<file path="src/rtl/traffic_phase_scheduler.sv">
// Two-road junction sequencer: self-timed green/amber/all-red phases driven by
// vehicle and pedestrian demand, with a flashing-amber night mode.
module traffic_phase_scheduler #(
    parameter int TICK_DIV  = 50_000_000,
    parameter int GREEN_MIN = 4,
    parameter int GREEN_MAX = 10,
    parameter int YELLOW_T  = 2,
    parameter int ALLRED_T  = 1,
    parameter int WALK_T    = 3
) (
    input  logic       clk,
    input  logic       rst,
    input  logic       modo,
    input  logic       sens_a,
    input  logic       sens_b,
    input  logic       ped_a_req,
    input  logic       ped_b_req,
    output logic       VmA,
    output logic       AmA,
    output logic       VdA,
    output logic       VmB,
    output logic       AmB,
    output logic       VdB,
    output logic       walk_a,
    output logic       walk_b,
    output logic [2:0] phase
);

    function automatic int imax(input int a, input int b);
        return (a > b) ? a : b;
    endfunction

    localparam int PW   = $clog2(TICK_DIV);
    localparam int TMAX = imax(imax(imax(GREEN_MAX, GREEN_MIN), imax(YELLOW_T, ALLRED_T)), WALK_T);
    localparam int TW   = $clog2(TMAX + 1);

    localparam logic [PW-1:0] PRE_LAST = PW'(TICK_DIV - 1);
    localparam logic [TW-1:0] GMIN_M1  = TW'(GREEN_MIN - 1);
    localparam logic [TW-1:0] GMAX_M1  = TW'(GREEN_MAX - 1);
    localparam logic [TW-1:0] YEL_M1   = TW'(YELLOW_T - 1);
    localparam logic [TW-1:0] AR_M1    = TW'(ALLRED_T - 1);
    localparam logic [TW-1:0] WALK_C   = TW'(WALK_T);

    typedef enum logic [2:0] {
        GA    = 3'd0,
        YA    = 3'd1,
        RR1   = 3'd2,
        GB    = 3'd3,
        YB    = 3'd4,
        RR2   = 3'd5,
        N_ON  = 3'd6,
        N_OFF = 3'd7
    } state_t;

    state_t        state_q, state_d;
    logic [PW-1:0] pre_q, pre_d;
    logic [TW-1:0] tcnt_q, tcnt_d;
    logic          pa_l_q, pa_l_d, pb_l_q, pb_l_d;
    logic          walk_a_en_q, walk_a_en_d, walk_b_en_q, walk_b_en_d;
    logic          from_ya_q, from_ya_d;
    logic          tick, chg, dem_a, dem_b, tcnt_hold;

    assign tick  = (pre_q == PRE_LAST);
    assign dem_b = sens_b | pa_l_q;
    assign dem_a = sens_a | pb_l_q;

    always_comb begin
        state_d = state_q;
        if (tick) begin
            case (state_q)
                GA:    if (modo || (dem_b && (tcnt_q >= GMIN_M1 || tcnt_q == GMAX_M1))) state_d = YA;
                YA:    if (tcnt_q == YEL_M1) state_d = RR1;
                // RR1 leads to GB only when entered from YA; after reset or night mode it opens A
                RR1:   if (modo) state_d = N_ON;
                       else if (tcnt_q == AR_M1) state_d = from_ya_q ? GB : GA;
                GB:    if (modo || (dem_a && (tcnt_q >= GMIN_M1 || tcnt_q == GMAX_M1))) state_d = YB;
                YB:    if (tcnt_q == YEL_M1) state_d = RR2;
                RR2:   if (modo) state_d = N_ON;
                       else if (tcnt_q == AR_M1) state_d = GA;
                N_ON:  state_d = modo ? N_OFF : RR1;
                N_OFF: state_d = modo ? N_ON : RR1;
                default: state_d = RR1;
            endcase
        end
    end

    always_comb begin
        chg       = (state_d != state_q);
        pre_d     = tick ? '0 : pre_q + 1'b1;
        tcnt_hold = ((state_q == GA || state_q == GB) && tcnt_q == GMAX_M1) || (&tcnt_q);
        tcnt_d    = tcnt_q;
        if (chg)
            tcnt_d = '0;
        else if (tick && !tcnt_hold)
            tcnt_d = tcnt_q + 1'b1;
        // a request arriving in the same cycle as the clearing entry survives
        pa_l_d      = ped_a_req | (pa_l_q & ~(chg && state_d == GB));
        pb_l_d      = ped_b_req | (pb_l_q & ~(chg && state_d == GA));
        walk_a_en_d = (chg && state_d == GB) ? pa_l_q : walk_a_en_q;
        walk_b_en_d = (chg && state_d == GA) ? pb_l_q : walk_b_en_q;
        from_ya_d   = (chg && state_d == RR1) ? (state_q == YA) : from_ya_q;
    end

    always_ff @(posedge clk or negedge rst) begin
        if (!rst) begin
            state_q     <= RR1;
            pre_q       <= '0;
            tcnt_q      <= '0;
            pa_l_q      <= 1'b0;
            pb_l_q      <= 1'b0;
            walk_a_en_q <= 1'b0;
            walk_b_en_q <= 1'b0;
            from_ya_q   <= 1'b0;
        end else begin
            state_q     <= state_d;
            pre_q       <= pre_d;
            tcnt_q      <= tcnt_d;
            pa_l_q      <= pa_l_d;
            pb_l_q      <= pb_l_d;
            walk_a_en_q <= walk_a_en_d;
            walk_b_en_q <= walk_b_en_d;
            from_ya_q   <= from_ya_d;
        end
    end

    always_comb begin
        {VmA, AmA, VdA, VmB, AmB, VdB} = 6'b000000;
        case (state_q)
            GA:       {VdA, VmB} = 2'b11;
            YA:       {AmA, VmB} = 2'b11;
            RR1, RR2: {VmA, VmB} = 2'b11;
            GB:       {VmA, VdB} = 2'b11;
            YB:       {VmA, AmB} = 2'b11;
            N_ON:     {AmA, AmB} = 2'b11;
            default:  {VmA, AmA, VdA, VmB, AmB, VdB} = 6'b000000;
        endcase
        walk_a = (state_q == GB) && walk_a_en_q && (tcnt_q < WALK_C);
        walk_b = (state_q == GA) && walk_b_en_q && (tcnt_q < WALK_C);
        phase  = state_q;
    end

endmodule

</file>
<file path="config.mk">
export PLATFORM = asap7
export DESIGN_NAME = traffic_phase_scheduler
export DESIGN_NICKNAME = d
export VERILOG_FILES = /design/src/rtl/traffic_phase_scheduler.sv
export SDC_FILE = /design/constraint.sdc
export NUM_CORES = 1
export LEC_CHECK = 0
export ABC_AREA = 1
export CORE_MARGIN = 2
export CORE_UTILIZATION = 55
export CORNER = BC
export CTS_CLUSTER_DIAMETER = 10
export DETAILED_ROUTE_END_ITERATION = 12
export DONT_BUFFER_PORTS = 1
export PLACE_DENSITY = 0.79
export SETUP_SLACK_MARGIN = 10.0
export SLEW_MARGIN = 20
export SYNTH_ARGS = -nofsm -noshare
export SYNTH_HDL_FRONTEND = slang
export SYNTH_SLANG_ARGS = --single-unit
</file>
<file path="constraint.sdc">
# times in ps, capacitances in fF
create_clock -name clk -period 540 [get_ports clk]
set_input_delay 27 -clock clk [delete_from_list [all_inputs] [get_ports clk]]
set_output_delay 27 -clock clk [all_outputs]
set_load 1 [all_outputs]
</file>
==> results of run 1 <==
cells in the mapped netlist (all sizes together) (2+ instances only):
cell type | number | area, um^2
XOR2 | 12 | 1.92
OA21 | 11 | 1.12
INV | 52 | 2.55
DFFASRHQN | 38 | 14.4
NAND2 | 37 | 3.53
OAI21 | 22 | 2.57
AND2 | 12 | 1.05
AND3 | 12 | 1.05
NAND3 | 8 | 1.55
AOI21 | 19 | 2.22
BUF | 6 | 1.01
AOI211 | 3 | 0.525
AO21 | 7 | 0.612
NOR2 | 73 | 6.68
AND4 | 2 | 0.204
NOR3 | 11 | 1.76
layout make-up:
| type | count | area (um^2) |
|---|---|---|
| Clock buffer | 6 | 0.539 |
| Clock inverter | 2 | 0.146 |
| Fill cell | 407 | 29.1 |
| Inverter | 52 | 2.55 |
| Multi-Input combinational cell | 235 | 25.4 |
| Sequential cell | 38 | 14.4 |
| Tap cell | 64 | 1.87 |
| Tie cell | 38 | 1.66 |
| Timing Repair Buffer | 5 | 0.365 |
logic make-up (layout without fill, tap and decap cells):
kind of cell,after synthesis,in the layout,synth area share [%]
AO/OA/AOI/OAI,63,63,16.5
XOR/XNOR,12,12,4.43
buffers and inverters,58,65,8.19
flip-flops,38,38,33.2
other,1,38,0.101
AND/OR/NAND/NOR,160,160,37.6
routing by layer:
| layer | share of wire, % | vias to the layer above |
|---|---|---|
| M5 | 2.2 | 0 |
| M4 | 8.9 | 17 |
| M3 | 49 | 130 |
| M6 | 0 | 0 |
| M1 | - | 1093 |
| M7 | 0 | - |
| M2 | 40 | 1547 |
how the worst max path moves through the flow:
stage	start	endpoint	slack (ps)	depth (start not counted)
global route	phase[0]$_DFF_PN0_	tcnt_q[1]$_DFFE_PN0P_	215	10
CTS	phase[0]$_DFF_PN0_	tcnt_q[0]$_DFFE_PN0P_	230	10
detailed placement	phase[0]$_DFF_PN0_	tcnt_q[0]$_DFFE_PN0P_	233	10
floorplan	tcnt_q[0]$_DFFE_PN0P_	tcnt_q[0]$_DFFE_PN0P_	290	11
global placement	phase[0]$_DFF_PN0_	tcnt_q[3]$_DFFE_PN0P_	236	10
finish	phase[0]$_DFF_PN0_	tcnt_q[1]$_DFFE_PN0P_	228	10
metrics by stage:
stage	setup WS, ps	hold slack, ps	power [W]	std cells
global route	215	6.60	0.000134	440
detailed placement	233	11.4	0.0000685	427
global placement	236	11.4	0.0000685	427
floorplan	290	1.21	0.0000685	369
finish	228	-4.45	0.000129	440
CTS	230	6.45	0.000130	440
report_power, final:
| group | internal, W | switching (W) | leakage [nW] |
|---|---|---|---|
| registers | 0.0000630 | 0.00000000000000000000638 | 4.00 |
| clock network | 0.0000230 | 0.0000372 | 0.468 |
| logic | 0.000000573 | 0.00000549 | 20.1 |
registers in the layout (all words and copies together) (netlist names):
| signal | cells |
|---|---|
| walk_a_en_q | 1 |
| phase | 3 |
| from_ya_q | 1 |
| pb_l_q | 1 |
| pre_q | 26 |
| walk_b_en_q | 1 |
| pa_l_q | 1 |
| tcnt_q | 4 |
timing repair:
action                     4_1_cts  5_1_grt
hold endpoints to repair        40        0
setup endpoints to repair        0        0
hold buffers                     5        0
==> out/results.ini, run 1 <==
[routing]
drc = 0
num_vias = 2787
m3_length_um = 357
antenna_left = 0
wl_m4_um = 65
routed_wl_um = 729
wl_per_cell_um = 1.66
vias_per_cell = 6.33
wl_m2_um = 290
dr.pass1.iters = 3
drt_iter0_drc = 76

[setup_path]
r2r_cells = 10
end_kind = flop
r2r_setup_slack_ps = 228
worstSetupPathType = reg -> reg
critPathMaxStageDelay_ps = 95
crit_path_start_kind = flop
critPathRequiredTime_ps = 567
cp.arrival_ps = 339
critPathBufInv = 2
crit_fanout = 14
crit_chain = INVx5 -> AND3x1 -> NAND3x2 -> NAND3x1 -> OAI21x1 -> AOI21x1 -> INVx1 -> NOR2x1 -> OAI21x1 -> NOR2x1
worstReg2RegStart = phase[0]$_DFF_PN0_
timing.rr.end = tcnt_q[1]$_DFFE_PN0P_
cp_top_family = simple AND/OR/NAND/NOR gates
slowest_stage = DFFASRHQNx1

[global_routing]
gr-max-usage-layer = M2
grt_use_m3_pct = 10.9
gr-total-overflow = 0
grtUsagem4_pct = 1.59
grt_max_degree = 39
gr-usage-m2_pct = 13.3
grt_pass1_wl_mm = 1.23
grt_pass1_vias = 2549
grt.total_usage_pct = 5.56

[logic_synthesis]
syn_area_um2 = 43.4
syn_inst = 332
synth_top_flop_cell = DFFASRHQNx1
synth.avg_cell_area_um2 = 0.131
ys_ff_latch = 38
ys.warnings.count = 1
synth.distinct_cells = 32
synthArstFlopShare_pct = 100
ys_seq_area_share_pct = 33.2

[clocking]
cts_setup_buffers = 0
cts_root_buf = BUFx2
cts_tree = built
path_clk_slew_ps = 28
cts_sinks = 38
insertion_delay_ps = 40
cts_resized = 0
cts_max_path_buffers = 2
htreeDepth = 2
numCtsBuffers = 5

[power]
p_per_area_nw_per_um2 = 2750
leakagePower_nw = 24.5
peakVddDrop_mv = 1.46

[final_layout]
layout_commonest_cell = NOR2x1
drive_gt1_share_pct = 17.6
antennaDiodeCount = 0
fin_util_pct = 61.7
areaGrowthSynthToFinish_pct = 8.13
nets = 382
final_cell_mix = 68 x NOR2x1, 48 x INVx1, 38 x DFFASRHQNx1, 38 x TIEHIx1, 32 x NAND2x1
finish.instance_area_um2 = 46.9

[timing]
fin_worst_skew_ps = 4.92
slew_viol_final = 0
final-hold-violation-count = 2
fmax_mhz = 3210
setup_tns_ps = 0
period_share_pct = 57.8
setup_viol = 0
worst_pin_slew_ps = 153
whs_ps = -4.45
finalCriticalPeriod_ps = 312
relSlewSlack_pct = 52.1
rsz0062_at_grt = false

[outcome]
failed_checks = negative hold slack
status = finished with violations

[run]
maxCapViolations = 0

[place]
dp_hpwl_um = 589
gp_congestion = 0.564
placed_area_um2 = 45.9
numPortBuffers = 0

[die]
coreArea_um2 = 76.0
die_width_um = 12.9
die-area_um2 = 166
initial_utilization_pct = 57.1
io_pins = 18
rows = 32
die_h_um = 12.9

[min_path]
min-delay-path-class = in -> async

(Power assumes the default switching activity.)
==> run 2: changes to the inputs <==
==> constraint.sdc (replaced) <==
# times in ps, capacitances in fF
create_clock -name clk -period 290 [get_ports clk]
set_input_delay 14.5 -clock clk [delete_from_list [all_inputs] [get_ports clk]]
set_output_delay 14.5 -clock clk [all_outputs]
set_load 1 [all_outputs]
==> out/results.ini, run 2 (synthesis results as in run 1) <==
[global_routing]
grt_max_degree = 39  ; unchanged
gr-total-overflow = 0  ; unchanged
grt_pass1_vias = 2617  ; +2.7%
grt_pass1_wl_mm = 1.23  ; +0.16%
grt_use_m3_pct = 11.4  ; +0.49 points
grtUsagem4_pct = 1.54  ; -0.048 points
gr-usage-m2_pct = 13.0  ; -0.31 points
grt.total_usage_pct = 5.62  ; +0.064 points
gr-max-usage-layer = M2

[setup_path]
cp.arrival_ps = 296  ; -42 ps
worstReg2RegStart = pre_q[0]$_DFF_PN0_
critPathRequiredTime_ps = 316  ; -251 ps
crit_path_start_kind = flop
end_kind = flop
critPathBufInv = 0  ; -2
slowest_stage = DFFASRHQNx1
worstSetupPathType = reg -> reg
crit_path_start = pre_q[0]$_DFF_PN0_
crit_chain = NOR2x2 -> NAND2x2 -> NOR2x1 -> AND2x2 -> NAND2x1 -> NOR2x1 -> NAND2x1 -> NOR2x1 -> NAND2x1 -> NOR3x1 -> NOR3x1
cp_top_family = simple AND/OR/NAND/NOR gates
crit_fanout = 7  ; -7
critPathMaxStageDelay_ps = 55  ; -40 ps

[routing]
antenna_left = 0  ; unchanged
wl_per_cell_um = 1.61  ; -2.8%
drc = 0  ; unchanged
vias_per_cell = 6.13  ; -3.2%
drt_iter0_drc = 43  ; -43%
num_vias = 2802  ; +0.54%
routed_wl_um = 736  ; +0.96%
dr.pass1.iters = 3  ; unchanged

[power]
peakVddDrop_mv = 1.55  ; +5.8%
p_per_area_nw_per_um2 = 5270  ; +91%
leakagePower_nw = 27.1  ; +10%

[timing]
worst_pin_slew_ps = 133  ; -20.4 ps
whs_ps = -3.02  ; +1.43 ps
setup_tns_ps = 0  ; unchanged
final-hold-violation-count = 3  ; +1
relSlewSlack_pct = 58.4  ; +6.4 points
fmax_mhz = 3700  ; +16%
setup_viol = 0  ; unchanged
rsz0062_at_grt = true
finalCriticalPeriod_ps = 270  ; -42.0 ps
fin_ws_ps = 20.1  ; -208 ps
period_share_pct = 93.1  ; +35 points
slew_viol_final = 0  ; unchanged
fin_worst_skew_ps = 5.13  ; +0.204 ps

[clocking]
numCtsBuffers = 5  ; unchanged
path_clk_slew_ps = 31  ; +3 ps
cts_tree = built
cts_sinks = 38  ; unchanged
insertion_delay_ps = 41  ; about the same
htreeDepth = 2  ; unchanged
cts_root_buf = BUFx2
cts_max_path_buffers = 2  ; unchanged

[run]
maxCapViolations = 0  ; unchanged

[outcome]
failed_checks = negative hold slack
status = finished with violations

[die]
io_pins = 18  ; unchanged
die_h_um = 12.9  ; unchanged
coreArea_um2 = 76.0  ; unchanged
die_width_um = 12.9  ; unchanged
rows = 32  ; unchanged
die-area_um2 = 166  ; unchanged
initial_utilization_pct = 57.1  ; unchanged

[final_layout]
largest_reg_flops = 26  ; unchanged
final_cell_mix = 68 x NOR2x1, 48 x INVx1, 38 x DFFASRHQNx1, 38 x TIEHIx1, 32 x NAND2x1
layout_commonest_cell = NOR2x1
largest_register = pre_q
drive_gt1_share_pct = 21.4  ; +3.8 points
nets = 399  ; +4.5%
fin_cells = 457  ; +3.9%
areaGrowthSynthToFinish_pct = 12.1
antennaDiodeCount = 0  ; unchanged

[place]
dp_slack_ps = 17.2  ; -216 ps
dp_cells = 432  ; +1.2%
dp_hpwl_um = 580  ; -1.5%
numPortBuffers = 0  ; unchanged
gp_congestion = 0.584  ; +3.5%

[min_path]
min-delay-path-class = in -> async

[run 2: cell count changes in the layout (fill, tap and decap cells not counted), moves of 2 or more]
cell and change:
BUFx2 +3, BUFx3 +11, BUFx6f +3, INVx3 -2
[run 2: per-layer routing]
| layer | wire, um | part of all wire [%] | vias to the layer above |
|---|---|---|---|
| M1 | - | - | 1127 |
| M2 | 290 | 39 | 1545 |
| M3 | 373 | 51 | 115 |
| M4 | 60 | 8.2 | 15 |
| M5 | 11 | 1.5 | 0 |
| M6 | 0 | 0 | 0 |
| M7 | 0 | 0 | - |
[run 2: worst paths after layout]
kind | to | slack, ps | depth (start not counted)
min | tcnt_q[0]$_DFFE_PN0P_ | -3 | 2
max in group asynchronous | phase[1]$_DFF_PN1_ | 230 | 2
max reg2reg | pre_q[25]$_DFF_PN0_ | 20 | 11
min reg2reg | pre_q[0]$_DFF_PN0_ | 37 | 0
min in group clk | phase[0]$_DFF_PN0_ | 3 | 4
max | pre_q[25]$_DFF_PN0_ | 20 | 11
[run 2: power breakdown]
part	internal [W]	switching (W)
Clock	0.0000523	0.0000747
Combinational	0.00000174	0.0000104
Sequential	0.000117	0.0000000000000000000121
[run 2: area by class of cell]
class / count / area (um^2)
fillers: 427 / 27.4
flip-flops and latches: 38 / 14.4
clock buffers: 6 / 0.598
inverters: 52 / 2.55
tie cells: 38 / 1.66
multi-input cells: 235 / 25.4
clock inverters: 2 / 0.190
repair buffers: 22 / 1.98
well taps: 64 / 1.87
[run 2: repair_timing]
action / in CTS / in global routing
gates resized for setup: 0 / 1
endpoints found under the setup margin: 0 / 9
setup buffers: 0 / 9
hold endpoints to repair: 40 / 0
hold buffers: 8 / 0
[run 2: metrics by stage]
stage	area (um^2)	util [%]	total power [W]
2_1_floorplan	45.0	-	0.000127
3_3_place_gp	46.5	61.1	0.000128
3_5_place_dp	46.5	61.1	0.000128
6_report	48.7	64.0	0.000257
4_1_cts	47.8	62.9	0.000257
5_1_grt	48.7	64.0	0.000266
